<file path="src/rtl/fwd_pkg.sv">
// Shared definitions for the ID/EX operand stage: forwarding select codes,
// hazard FSM states and stall counter width.
package fwd_pkg;

  localparam logic [1:0] FWD_REG   = 2'b00;
  localparam logic [1:0] FWD_EXMEM = 2'b01;
  localparam logic [1:0] FWD_MEMWB = 2'b10;

  // Wide enough for the longest load-use stall (7 bubbles).
  localparam int CNT_W = 3;

  typedef enum logic {
    RUN   = 1'b0,
    STALL = 1'b1
  } state_e;

endpackage

</file>
<file path="src/rtl/fwd_select.sv">
// One operand's forwarding decision: index compare against EX/MEM and MEM/WB,
// priority select and the DATA_W 3:1 operand mux.
module fwd_select
  import fwd_pkg::*;
#(
  parameter int DATA_W = 32,
  parameter int REG_AW = 5
) (
  input  logic              ex_valid,
  input  logic [REG_AW-1:0] ex_rs,
  input  logic [DATA_W-1:0] ex_op,
  input  logic [REG_AW-1:0] exmem_rd,
  input  logic              exmem_reg_write,
  input  logic [DATA_W-1:0] exmem_result,
  input  logic [REG_AW-1:0] memwb_rd,
  input  logic              memwb_reg_write,
  input  logic [DATA_W-1:0] memwb_result,
  output logic [1:0]        sel,
  output logic [DATA_W-1:0] operand
);

  logic exmem_hit;
  logic memwb_hit;

  // Register 0 is hard-zero, so a write to it never produces a forward.
  assign exmem_hit = ex_valid && exmem_reg_write && (exmem_rd != '0) && (exmem_rd == ex_rs);
  assign memwb_hit = ex_valid && memwb_reg_write && (memwb_rd != '0) && (memwb_rd == ex_rs);

  always_comb begin
    // NOTE: every output of a combinational block gets a default first so no path infers a latch.
    sel     = FWD_REG;
    operand = ex_op;
    if (exmem_hit) begin
      sel     = FWD_EXMEM;
      operand = exmem_result;
    end else if (memwb_hit) begin
      sel     = FWD_MEMWB;
      operand = memwb_result;
    end
  end

endmodule

</file>
<file path="src/rtl/fwd_operand_stage.sv">
// ID/EX operand stage: registers source operands, forwards from EX/MEM and
// MEM/WB, and stalls on load-use hazards. FWD_STATS_EN adds event counters.
module fwd_operand_stage
  import fwd_pkg::*;
#(
  parameter int DATA_W         = 32,
  parameter int REG_AW         = 5,
  parameter int NUM_SRC        = 2,
  parameter int LOAD_STALL_CYC = 1
) (
  input  logic                        clk,
  input  logic                        rst_n,
  input  logic                        id_valid,
  input  logic [NUM_SRC*REG_AW-1:0]   id_rs,
  input  logic [NUM_SRC*DATA_W-1:0]   id_rdata,
  input  logic [REG_AW-1:0]           id_rd,
  input  logic                        id_reg_write,
  input  logic                        id_mem_read,
  input  logic                        flush,
  input  logic [REG_AW-1:0]           exmem_rd,
  input  logic                        exmem_reg_write,
  input  logic [DATA_W-1:0]           exmem_result,
  input  logic [REG_AW-1:0]           memwb_rd,
  input  logic                        memwb_reg_write,
  input  logic [DATA_W-1:0]           memwb_result,
  output logic                        stall,
  output logic                        ex_valid,
  output logic [REG_AW-1:0]           ex_rd,
  output logic                        ex_reg_write,
  output logic                        ex_mem_read,
  output logic [NUM_SRC*2-1:0]        ex_fwd_sel,
  output logic [NUM_SRC*DATA_W-1:0]   alu_in,
  output logic [31:0]                 stat_fwd_cnt,
  output logic [31:0]                 stat_stall_cnt
);

  state_e                      state_q, state_d;
  logic [CNT_W-1:0]            cnt_q, cnt_d;
  logic [NUM_SRC*REG_AW-1:0]   ex_rs_q;
  logic [NUM_SRC*DATA_W-1:0]   ex_op_q;
  logic [NUM_SRC*DATA_W-1:0]   id_op;
  logic                        rs_match;
  logic                        hazard;
  logic                        bubble;

  always_comb begin
    rs_match = 1'b0;
    for (int k = 0; k < NUM_SRC; k++) begin
      if (id_rs[k*REG_AW +: REG_AW] == ex_rd) rs_match = 1'b1;
    end
  end

  assign hazard = id_valid && ex_valid && ex_mem_read && (ex_rd != '0) && rs_match;

  // A result retiring this cycle is not yet visible in the register file read.
  always_comb begin
    id_op = id_rdata;
    for (int k = 0; k < NUM_SRC; k++) begin
      if (memwb_reg_write && (memwb_rd != '0) && (memwb_rd == id_rs[k*REG_AW +: REG_AW]))
        id_op[k*DATA_W +: DATA_W] = memwb_result;
    end
  end

  always_comb begin
    state_d = state_q;
    cnt_d   = cnt_q;
    stall   = 1'b0;
    if (flush) begin
      state_d = RUN;
      cnt_d   = '0;
    end else begin
      case (state_q)
        RUN: begin
          if (hazard) begin
            stall = 1'b1;
            if (LOAD_STALL_CYC > 1) begin
              state_d = STALL;
              cnt_d   = CNT_W'(LOAD_STALL_CYC - 1);
            end
          end
        end
        STALL: begin
          stall = 1'b1;
          cnt_d = cnt_q - CNT_W'(1);
          if (cnt_q == CNT_W'(1)) state_d = RUN;
        end
        default: begin
          state_d = RUN;
          cnt_d   = '0;
        end
      endcase
    end
  end

  assign bubble = flush || stall || !id_valid;

  always_ff @(posedge clk or negedge rst_n) begin
    if (!rst_n) begin
      state_q      <= RUN;
      cnt_q        <= '0;
      ex_valid     <= 1'b0;
      ex_rd        <= '0;
      ex_reg_write <= 1'b0;
      ex_mem_read  <= 1'b0;
      ex_rs_q      <= '0;
      ex_op_q      <= '0;
    end else begin
      // NOTE: non-blocking assignments keep every register sampling pre-edge values.
      state_q <= state_d;
      cnt_q   <= cnt_d;
      ex_rs_q <= id_rs;
      ex_op_q <= id_op;
      if (bubble) begin
        ex_valid     <= 1'b0;
        ex_rd        <= '0;
        ex_reg_write <= 1'b0;
        ex_mem_read  <= 1'b0;
      end else begin
        ex_valid     <= 1'b1;
        ex_rd        <= id_rd;
        ex_reg_write <= id_reg_write;
        ex_mem_read  <= id_mem_read;
      end
    end
  end

  for (genvar k = 0; k < NUM_SRC; k++) begin : g_src
    fwd_select #(
      .DATA_W (DATA_W),
      .REG_AW (REG_AW)
    ) u_sel (
      .ex_valid        (ex_valid),
      .ex_rs           (ex_rs_q[k*REG_AW +: REG_AW]),
      .ex_op           (ex_op_q[k*DATA_W +: DATA_W]),
      .exmem_rd        (exmem_rd),
      .exmem_reg_write (exmem_reg_write),
      .exmem_result    (exmem_result),
      .memwb_rd        (memwb_rd),
      .memwb_reg_write (memwb_reg_write),
      .memwb_result    (memwb_result),
      .sel             (ex_fwd_sel[k*2 +: 2]),
      .operand         (alu_in[k*DATA_W +: DATA_W])
    );
  end

`ifdef FWD_STATS_EN
  always_ff @(posedge clk or negedge rst_n) begin
    if (!rst_n) begin
      stat_fwd_cnt   <= '0;
      stat_stall_cnt <= '0;
    end else begin
      if ((|ex_fwd_sel) && (stat_fwd_cnt != '1)) stat_fwd_cnt <= stat_fwd_cnt + 32'd1;
      if (stall && (stat_stall_cnt != '1))       stat_stall_cnt <= stat_stall_cnt + 32'd1;
    end
  end
`else
  assign stat_fwd_cnt   = '0;
  assign stat_stall_cnt = '0;
`endif

endmodule

</file>
<file path="config.mk">
export PLATFORM = asap7
export DESIGN_NAME = fwd_operand_stage
export DESIGN_NICKNAME = d
export VERILOG_FILES = /design/src/rtl/fwd_pkg.sv /design/src/rtl/fwd_select.sv /design/src/rtl/fwd_operand_stage.sv
export SDC_FILE = /design/constraint.sdc
export NUM_CORES = 1
export LEC_CHECK = 0
export BUFFER_PORTS_ARGS = -buffer_cell BUFx4_ASAP7_75t_R
export CAP_MARGIN = 0
export CORE_ASPECT_RATIO = 1.5
export CORE_MARGIN = 1
export CORE_UTILIZATION = 40
export CORNER = TC
export CTS_BUF_LIST = BUFx2_ASAP7_75t_R BUFx4_ASAP7_75t_R BUFx8_ASAP7_75t_R
export DETAILED_ROUTE_END_ITERATION = 10
export HOLD_SLACK_MARGIN = 2.0
export PLACE_DENSITY = 0.7
export SYNTH_ARGS = -nofsm -noshare
export SYNTH_HDL_FRONTEND = slang
export SYNTH_SLANG_ARGS = --single-unit
</file>
<file path="constraint.sdc">
# times in ps, capacitances in fF
create_clock -name clk -period 230 [get_ports clk]
set_input_delay 0 -clock clk [delete_from_list [all_inputs] [get_ports clk]]
set_output_delay 0 -clock clk [all_outputs]
set_load 5 [all_outputs]
</file>
# Word level (Yosys, flattened, before mapping)
# Cells that the tools add are included.
[totals] in_bits=161 output_inout_bits=141 register_bits=86 elab_cells=65
[classes] bitwise_logic=1 reduce_logical=22 n_addsub=1 n_mux=24 eq_ne=9
[ops] cell="32-bit two-way mux" n=6
[ops] cell="5-bit == test" n=8
[ops] cell="1-bit logical AND" n=15
[ops] cell="5-bit nonzero test" n=3
[ops] cell="1-bit two-way mux" n=10
[ops] cell="2-bit two-way mux" n=4
[ops] cell="3-bit two-way mux" n=2
[ops] cell="5-bit two-way mux" n=1
[ops] cell="3-bit by 1-bit == test with 1-bit output, second input constant" n=1
[ops] cell="3-bit by 1-bit subtractor with 3-bit output, second input constant" n=1
[ops] cell="1-bit logical OR" n=2
[ops] cell="1-bit one-hot mux with 2 select lines" n=1
[ops] cell="2-bit nonzero test" n=1
[ops] cell="1-bit zero test" n=1
[ops] cell="1-bit inverter" n=1

# Logic depth before layout (Yosys ltp)
# Gate-level depths: netlist (run 1).
[logic_depth] word_depth=10 mapped_depth=7 depth_no_buf=5

# Cells and area by module
# Synthesis (run 1) repeated with hierarchy kept, for this count alone.
[unflattened] cells_unflattened=814 area_unflattened_um2=117.019
[by_module_without_submodules] mod="fwd_operand_stage" cells_each=438 n_inst=1 area_each_um2=62.607 seq_area_each_um2=32.601
[by_module_without_submodules] mod="fwd_select" cells_each=188 n_inst=2 area_each_um2=27.206 seq_area_each_um2=0.000

# Worst setup path after synthesis (run 1)
# No wires, ideal clock.
[synth_timing] kind="reg2out" startpoint="register ex_rs_q[5]" endpoint="output port alu_in[32]" path_stages_with_launch=6 required_time_ps=230.0 t_arrival_ps=267.8 setup_slack_ps=-37.8 n_path_buf=1 path_cell_list="DFFASRHQNx1 > XOR2x2 > AND5x1 > BUFx2 > AND3x1 > AO31x2"
[synth_via] elab_chain_len=4 word_cells_on_any_way=6 classes_between="eq/ne: 2; mux: 2; reduce/logical: 2"
[synth_lines] element="start: declaration" line="fwd_operand_stage.sv:39" source="logic [NUM_SRC*REG_AW-1:0] ex_rs_q;"
[synth_lines] element="start signal: assignment" line="fwd_operand_stage.sv:111" source="ex_rs_q <= id_rs;"
[synth_lines] element="5-bit == test" line="fwd_select.sv:27" source="assign memwb_hit = ex_valid && memwb_reg_write && (memwb_rd != '0) && (memwb_rd == ex_rs);"
[synth_lines] element="1-bit logical AND" line="fwd_select.sv:27"
[synth_lines] element="32-bit two-way mux" line="fwd_select.sv:36" source="end else if (memwb_hit) begin"
[synth_lines] element="32-bit two-way mux (*)" line="fwd_select.sv:33" source="if (exmem_hit) begin"
[synth_lines] element="end: declaration" line="fwd_operand_stage.sv:32" source="output logic [NUM_SRC*DATA_W-1:0] alu_in,"
# Mark *: on every way between the ends. The rest lies on a longest branch, timed or not.

# Worst setup path after layout (run 1)
[layout_timing] startpoint="register ex_rs_q[5]" endpoint="output port alu_in[36]"
# The elaborated chain is that of the path after synthesis.

==> impl_metrics.toml, run 1 <==
[synth]
synth_top_cell_by_area = "DFFASRHQNx1"
synth-simple-area-share_pct = 21.1
synthAdderAreaFrac_pct = 0
synth_top_area_share_pct = 31.0
synth_comb_area_leader = "compound AO/OA/AOI/OAI gates"
synth-seq-cells = 86
yosysMostFrequentCell = "AND3x1"
synth_common_cells = "140 x AND3x1, 107 x BUFx2, 86 x DFFASRHQNx1"
yosys_warnings = 1
avgSynthCellArea_um2 = 0.140
mappedNetlistArea_um2 = 105
synth_cell_types = 38
syn_inst = 749
synth_xor_area_share_pct = 7.50
synthTopCellsByArea = "DFFASRHQNx1 31%, AO31x2 14%, AND3x1 12%, BUFx2 7.4%, AO21x1 4.7%"
yosysSeqAreaShare_pct = 31.0
synth-compound-area-share_pct = 26.7
ys.flop_type = "DFFASRHQNx1"
async_flop_share_pct = 100

[hold_path]
min-delay-path-class = "in -> reg"
hp-start = "id_valid"
whs_path_depth = 4
holdPathEnd = "ex_mem_read"

[drt]
drt-vias-per-instance = 6.45
routedWlPerCell_um = 2.23
first_pass_iters = 4
drt_iter0_markers = 216
wl_um = 3510
drc_errors = 0
ant_nets = 0
via_count = 10200

[timing]
finalHoldViolCount = 0
skew_ps = 3.83
grt_setup_unrepaired = "true"
max_clock_freq_mhz = 2700
timing.final.max_slew_violations = 0
period_needed_ps = 370
whs_ps = 5.66
setup_viol = 77
relSlewSlack_pct = 39.5
fin_ws_ps = -140
setup_tns_ps = -8567
period_share_pct = 161
tightest_slew_ps = 194

[grt]
track_usage_pct = 12.3
first_global_vias = 9829
grt_pass1_wl_um = 5120
grt_max_degree = 40
grt-ovfl-total = 0

[worst_setup_path]
crit_family = "buffers and inverters"
cp-end-kind = "output pin"
rr_endpoint = "ex_valid"
ff2ff_path_depth = 5
required_ps = 230
cp-start-kind = "flip-flop"
timing.rr.start = "ex_rd[4]"
arrival_ps = 370
crit_fanout = 17
r2r_slack_ps = -10
worstSetupPathType = "reg -> out"
critPathBufInv = 3
worstPathCellList = "BUFx3 > XOR2x2 > AND5x2 > BUFx6f > AND3x1 > AO31x2 > BUFx4"
worst_path_max_delay_cell = "DFFASRHQNx1"
critical_path.max_stage_delay_ps = 70

[clocking]
clk_pin_slew_ps = 26
clk_latency_ps = 66
cts_tree = "done"
root_buffer = "BUFx4"
htreeDepth = 3
numClockSinks = 86
numCtsBuffers = 9
cts_buffer_depth = 2

[final_layout]
multi_input_area_um2 = 58.8
final_nets = 1586
regArea_um2 = 32.6
drive_above_1_share_pct = 59.6
fillers = 1312
syn2layout_area_growth_pct = 61.0
n_antenna_cell = 0

[floorplan]
dieArea_um2 = 333
die_y_um = 21.9
rows = 73
ios = 302
core_um2 = 260
initial_core_util_pct = 40.5
die_x_um = 15.2

[power_and_ir_drop]
irDropWorstVdd_mv = 3.21
p_leak_nw = 151
power_density_mw_per_mm2 = 7250

[placement]
io_buffers = 237
place_congestion = 0.587
dp_hpwl_um = 2480

[run_status]
status = "complete, but fails checks"
violations = "negative setup slack"

[job]
max_cap_violations = 0
flip-flops by register name, summed over array words and instances (netlist names):
signal / count
ex_op_q: 64
ex_reg_write: 1
cnt_q: 3
ex_rd: 5
state_q: 1
ex_mem_read: 1
ex_valid: 1
ex_rs_q: 10
layer usage:
metal | track usage (%) | wire, um
M7 | 0 | 0
M6 | 0 | 0
M5 | 6.31 | 264
M4 | 2.98 | 343
M3 | 27.7 | 1880
M2 | 22.4 | 1020
timing repair:
action | in CTS | in global routing
endpoints found under the hold margin | 143 | 74
pin swaps | 40 | 30
cloned | 12 | 1
hold buffers | 255 | 48
endpoints found under the setup margin | 77 | 77
setup buffers | 18 | 3
gates resized for setup | 146 | 41
layout by cell type (no fill, tap or decap), types with 10 or more instances in the layout:
cell	Yosys	layout
OR3x1	34	34
TIEHIx1	1	86
BUFx12f	9	10
AO21x1	56	55
BUFx2	107	303
OR4x1	20	20
BUFx4	0	184
TIELOx1	1	64
OR4x2	10	10
AO31x2	61	61
BUFx6f	6	108
AND3x1	140	139
OAI21x1	32	32
DFFASRHQNx1	86	86
BUFx3	14	52
XNOR2x2	29	29
XOR2x2	18	18
AO21x2	39	40
INVx1	45	43
worst max path at each step:
stage	start	endpoint	slack (ps)	cells past startpoint
after floorplan	ex_rs_q[9]	alu_in[54]	-23	6
after global placement	ex_rs_q[5]	alu_in[39]	-73	7
after detailed placement	ex_rs_q[5]	alu_in[60]	-74	6
after CTS	ex_rs_q[5]	alu_in[36]	-138	7
after global routing	ex_rs_q[5]	alu_in[36]	-150	7
final	ex_rs_q[5]	alu_in[36]	-140	7
worst register-to-register path, stage delays in order (launching register included):
cell and delay [ps]:
DFFASRHQNx1 76, AND5x1 37, OR5x1 48, AO21x2 33, BUFx6f 23, AND2x2 21
layout make-up:
cell class | instances | area share [%]
repair buffers | 653 | 37.5
multi-input cells | 479 | 34.7
flip-flops and latches | 86 | 19.2
tie cells | 150 | 3.87
well taps | 146 | 2.51
inverters | 46 | 1.23
clock buffers | 11 | 0.749
clock inverters | 4 | 0.155
stage by stage:
stage / setup WS (ps) / instances / power [mW] / cell area, um2 / utilization [%]
CTS: -138 / 1526 / 1.20 / 165 / 63.5
detailed placement: -74.5 / 1226 / 0.845 / 138 / 53.0
global route: -150 / 1575 / 1.26 / 169 / 65.2
finish: -140 / 1575 / 1.23 / 169 / 65.2
global placement: -73.0 / 1226 / 0.844 / 138 / 53.0
floorplan: -23.5 / 897 / 0.688 / 113 / -
report_power, final:
group	switching (mW)	internal [mW]	leakage, nW
clock network	0.151	0.105	1.81
registers	0.0129	0.363	15.1
logic	0.274	0.322	134
logic make-up after synthesis:
| group | after synthesis |
|---|---|
| DFF | 86 |
| and+or+nand+nor | 233 |
| AOI/OAI and AO/OA | 197 |
| xor gates and xnor gates | 49 |
| other | 2 |
| buffers and inverters | 182 |
No activity file was read; power rests on OpenSTA's default activity.
==> run 2: changes to the inputs <==
Settings changed: PLACE_DENSITY 0.7 to 0.69, SYNTH_HIERARCHICAL set to 1, SYNTH_MINIMUM_KEEP_SIZE set to 0.
==> run 2 against run 1 <==
  * The run still ends with negative setup slack unresolved
  * Die area rose by 10%
  * Synthesized cell count grew 8.7%
  * Critical path depth increased by 1
  * Register-to-register slack better by 2 ps
  * Critical path type unchanged
  * Critical endpoint is now alu_in[14]
  * Largest cell class is now multi-input combinational cells
==> impl_metrics.toml, run 2 <==
[run_status]
status = "complete, but fails checks"
violations = "negative setup slack"

[grt]
grt_pass1_wl_um = 5600
first_global_vias = 10400
grt-ovfl-total = 0
track_usage_pct = 12.3
grt_max_degree = 38

[synth]
synth_cell_types = 35
yosysMostFrequentCell = "OA31x2"
synth_common_cells = "128 x OA31x2, 103 x BUFx2, 89 x INVx1"
avgSynthCellArea_um2 = 0.144
syn_inst = 814
yosysSeqAreaShare_pct = 27.9
mappedNetlistArea_um2 = 117
async_flop_share_pct = 100
synthTopCellsByArea = "DFFASRHQNx1 28%, OA31x2 24%, BUFx2 6.4%, AND4x1 6.2%, OR4x1 5.9%"
synth-seq-cells = 86
synth_top_cell_by_area = "DFFASRHQNx1"
synth_top_area_share_pct = 27.9
yosys_warnings = 34
ys.flop_type = "DFFASRHQNx1"

[placement]
io_buffers = 237
dp_hpwl_um = 2850
pre_cts_ws_ps = -54.0
dp.cells = 1289
place_congestion = 0.580

[clocking]
cts_tree = "done"
root_buffer = "BUFx4"
clk_pin_slew_ps = 26
numCtsBuffers = 9
htreeDepth = 3
numClockSinks = 86
cts_buffer_depth = 2
clk_latency_ps = 67

[drt]
drt_iter0_markers = 142
drt-vias-per-instance = 6.60
via_count = 10800
first_pass_iters = 4
drc_errors = 0
routedWlPerCell_um = 2.39
ant_nets = 0
wl_um = 3890

[final_layout]
stdcell_count = 1631
n_antenna_cell = 0
final_nets = 1634
syn2layout_area_growth_pct = 53.3
fillers = 1495
drive_above_1_share_pct = 62.4
top_register = "ex_op_q"
largest_reg_flops = 64
final_cell_mix = "305 x BUFx2, 176 x BUFx4, 128 x OA31x2"
top_regs = "ex_op_q: 64 flops, ex_rs_q: 10 flops, ex_rd: 5 flops"
final_common_cell = "BUFx2"
multi_input_area_um2 = 67.2
regArea_um2 = 32.6

[worst_setup_path]
cpMostUsedCell = "OA31x2"
rr_endpoint = "ex_valid"
worstSetupPathType = "reg -> out"
critical_path.max_stage_delay_ps = 58
ff2ff_path_depth = 5
crit_fanout = 11
cp-start-kind = "flip-flop"
r2r_slack_ps = -8
worst_path_max_delay_cell = "DFFASRHQNx1"
worstPathCellList = "INVx1 > BUFx3 > XOR2x2 > OR3x2 > BUFx10 > OA31x2 > OA31x2 > BUFx4f"
cp-end-kind = "output pin"
arrival_ps = 356
timing.rr.start = "ex_rd[3]"
required_ps = 230

[floorplan]
ios = 302
die_x_um = 16.0
core_um2 = 290
initial_core_util_pct = 40.4
rows = 77
dieArea_um2 = 366
die_y_um = 22.9

[timing]
setup_tns_ps = -8244
fin_ws_ps = -126
whs_ps = 6.89
period_needed_ps = 356
grt_setup_unrepaired = "true"
finalHoldViolCount = 0
setup_viol = 77
max_clock_freq_mhz = 2810
skew_ps = 3.50
period_share_pct = 155
relSlewSlack_pct = 48.4
timing.final.max_slew_violations = 0
tightest_slew_ps = 165

[job]
max_cap_violations = 0

[power_and_ir_drop]
irDropWorstVdd_mv = 3.60
power_density_mw_per_mm2 = 7160
p_leak_nw = 150

[hold_path]
holdPathEnd = "ex_op_q[0]"
whs_path_depth = 5
hp-start = "memwb_result[0]"
min-delay-path-class = "in -> reg"
==> run 2: power breakdown <==
group / switching [mW] / leakage (nW) / internal (mW) / total, mW
registers: 0.00872 / 15.1 / 0.363 / 0.372
clock network: 0.148 / 1.88 / 0.109 / 0.257
logic: 0.314 / 133 / 0.341 / 0.655
total: 0.471 / 150 / 0.813 / 1.28
==> run 2: how the worst max path moves through the flow <==
stage	end	depth (start not counted)	from	slack [ps]
after floorplan	alu_in[10]	6	ex_valid	-22
after global placement	alu_in[44]	7	ex_rs_q[6]	-53
after detailed placement	alu_in[50]	7	ex_rs_q[6]	-54
after CTS	alu_in[52]	8	ex_rs_q[6]	-129
after global routing	alu_in[50]	8	ex_rs_q[8]	-136
final	alu_in[14]	8	ex_rs_q[2]	-126
==> run 2: cell families after synthesis <==
kind of cell	after synthesis	synth area share, %
and+or+nand+nor	245	21.2
AOI/OAI and AO/OA	208	31.2
other	2	0.0748
DFF	86	27.9
xor gates and xnor gates	34	4.66
buffers and inverters	239	15.0
==> run 2: area by class of cell <==
type	instances	share of cell area, %
inverter	89	2.23
tap	154	2.50
multi-input combinational	487	37.5
timing repair buffer	650	35.1
tie	150	3.66
clock inverter	3	0.130
clock buffer	12	0.748
sequential	86	18.2
==> run 2: worst max-delay path: cells and delay by family (launching register included) <==
| family | cells | cell delay [ps] |
|---|---|---|
| buf+inv | 4 | 91 |
| xor+xnor | 1 | 28 |
| flops | 1 | 58 |
| compound gates | 2 | 55 |
| simple gates | 1 | 49 |
==> run 2: what timing repair did <==
item / 4_1_cts / 5_1_grt
hold buffers: 265 / 36
cloned: 8 / 7
setup buffers: 8 / 6
endpoints found under the hold margin: 158 / 67
pin swaps: 43 / 27
endpoints found under the setup margin: 77 / 78
resized for setup: 164 / 29
==> run 2: through the flow <==
stage | util [%] | power, mW | cell area (um2)
after global placement | 51.4 | 0.898 | 149
after global routing | 61.9 | 1.32 | 179
after CTS | 60.4 | 1.26 | 175
final | 61.9 | 1.28 | 179
after detailed placement | 51.4 | 0.901 | 149
after floorplan | - | 0.730 | 125
==> run 2: metal layers <==
layer	global-route usage (%)	vias up	wire length, um
M4	3.53	212	346
M5	5.39	0	257
M2	21.5	5732	1150
M1	-	4093	-
M6	0	0	0
M7	0	-	0
M3	29.2	731	2130
==> run 3: changes to the inputs <==
Settings changed: MAX_ROUTING_LAYER set to M5.
==> run 3 against run 2 <==
  * The flow still finishes with violations (negative setup slack)
  * Hold slack better by 0.90 ps
  * Highest routed layer unchanged
  * Count of clock-buffer cells in the layout stayed put
  * Global-route usage up 3.7 points
  * Largest cell class unchanged
==> impl_metrics.toml, run 3 (synthesis results as in run 2) <==
[drt]
wl_um = 3930
via_count = 10800
first_pass_iters = 4
routedWlPerCell_um = 2.40
routedLengthm2_um = 1200
ant_nets = 0
drt-vias-per-instance = 6.60
drt_iter0_markers = 159
wl_m3_um = 2180
drc_errors = 0
wl_m4_um = 320

[clocking]
cts_tree = "done"
numClockSinks = 86
htreeDepth = 3
numCtsBuffers = 9
clk_latency_ps = 67
root_buffer = "BUFx4"
clk_pin_slew_ps = 28
cts_buffer_depth = 2

[run_status]
violations = "negative setup slack"
status = "complete, but fails checks"

[grt]
grt-ovfl-total = 0
use_m3_pct = 28.8
first_global_vias = 10300
grt_max_degree = 38
track_usage_pct = 16.1
grt-busiest-layer = "M3"
m4_usage_pct = 3.19
use_m2_pct = 22.4
grt_pass1_wl_um = 5600

[final_layout]
final_cell_mix = "304 x BUFx2, 174 x BUFx4, 128 x BUFx6f, 128 x OA31x2"
final_common_cell = "BUFx2"
stdcell_count = 1633
n_antenna_cell = 0
drive_above_1_share_pct = 62.4
final_nets = 1635
top_regs = "ex_op_q: 64 flops, ex_rs_q: 10 flops, ex_rd: 5 flops"
top_register = "ex_op_q"
syn2layout_area_growth_pct = 53.6
largest_reg_flops = 64

[worst_setup_path]
required_ps = 230
cp-end-kind = "output pin"
arrival_ps = 356
crit_fanout = 7
worstSetupPathType = "reg -> out"
cp-start-kind = "flip-flop"

[placement]
io_buffers = 237
dp.cells = 1291
pre_cts_ws_ps = -53.9
place_congestion = 0.621
dp_hpwl_um = 2880

[hold_path]
min-delay-path-class = "in -> reg"

[power_and_ir_drop]
irDropWorstVdd_mv = 2.89
power_frac_comb_pct = 50.3
power_density_mw_per_mm2 = 7290
power_mw = 1.31
switchingPower_mw = 0.481
p_seq_share_pct = 28.4
p_leak_nw = 150
sw_frac_of_total_pct = 36.7
clkPwrFrac_pct = 21.3
p_int_mw = 0.829

[timing]
setup_viol = 77
relSlewSlack_pct = 44.8
whs_ps = 7.80
tightest_slew_ps = 177
period_needed_ps = 356
max_clock_freq_mhz = 2810
skew_ps = 4.23
period_share_pct = 155
finalHoldViolCount = 0
timing.final.max_slew_violations = 0
fin_ws_ps = -126
grt_setup_unrepaired = "true"

[floorplan]
die_y_um = 22.9
die_x_um = 16.0
ios = 302
core_um2 = 290
initial_core_util_pct = 40.4
dieArea_um2 = 366
rows = 77

[job]
max_cap_violations = 0
[run 3: cell count changes in the layout (fill, tap and decap cells not counted), sizes merged]
cell / delta
BUF: +1
INV: +1
[run 3: stage by stage]
step	util [%]	cell area (um2)	TNS (ps)
after floorplan	-	125	-1264
after CTS	60.2	174	-8422
final	62.0	180	-8264
after detailed placement	51.6	149	-3704
after global placement	51.6	149	-3625
after global routing	62.0	180	-9212
[run 3: final cells by class]
class	count	area [um2]
Sequential cell	86	32.6
Tie cell	150	6.56
Clock inverter	4	0.350
Multi-Input combinational cell	487	67.2
Tap cell	154	4.49
Timing Repair Buffer	651	63.1
Inverter	89	3.99
Fill cell	1492	110
Clock buffer	12	1.44
[run 3: layer usage]
metal  share of wire, %  vias to the layer above
M5                  5.6                        0
M6                    0                        0
M1                    -                     4096
M3                   56                      698
M2                   31                     5782
M7                    0                        -
M4                  8.2                      197
[run 3: repair_timing]
item | CTS | global route
endpoints found under the hold margin | 159 | 68
pin swaps | 45 | 21
setup buffers | 6 | 6
resized for setup | 144 | 46
gates cloned | 4 | 7
hold buffers | 264 | 40
endpoints found under the setup margin | 77 | 78
[run 3: worst paths after layout]
path | startpoint | end | slack, ps | depth (start not counted)
hold reg to reg | cnt_q[1] | cnt_q[1] | 82 | 2
min in group asynchronous | rst_n | ex_op_q[36] | 24 | 5
setup / recovery | ex_rs_q[6] | alu_in[60] | -126 | 8
max in group asynchronous | rst_n | ex_op_q[20] | 156 | 5
hold / removal | memwb_result[9] | ex_op_q[41] | 8 | 5
setup reg to reg | ex_rd[3] | ex_valid | -8 | 5
[run 3: worst max-delay path, cell delays in order, from the launching register on]
cell	delay, ps
DFFASRHQNx1	63
INVx2	15
XOR2x2	28
OR3x2	45
BUFx6f	27
BUFx6f	21
OR4x1	37
OA31x2	30
BUFx6f	21
[run 3: power groups by stage]
stage               combinational, mW  clock (mW)  sequential [mW]
floorplan                       0.349           0            0.381
global placement                0.520           0            0.382
detailed placement              0.522           0            0.382
CTS                             0.628       0.281            0.372
global route                    0.680       0.296            0.373
finish                          0.659       0.278            0.372
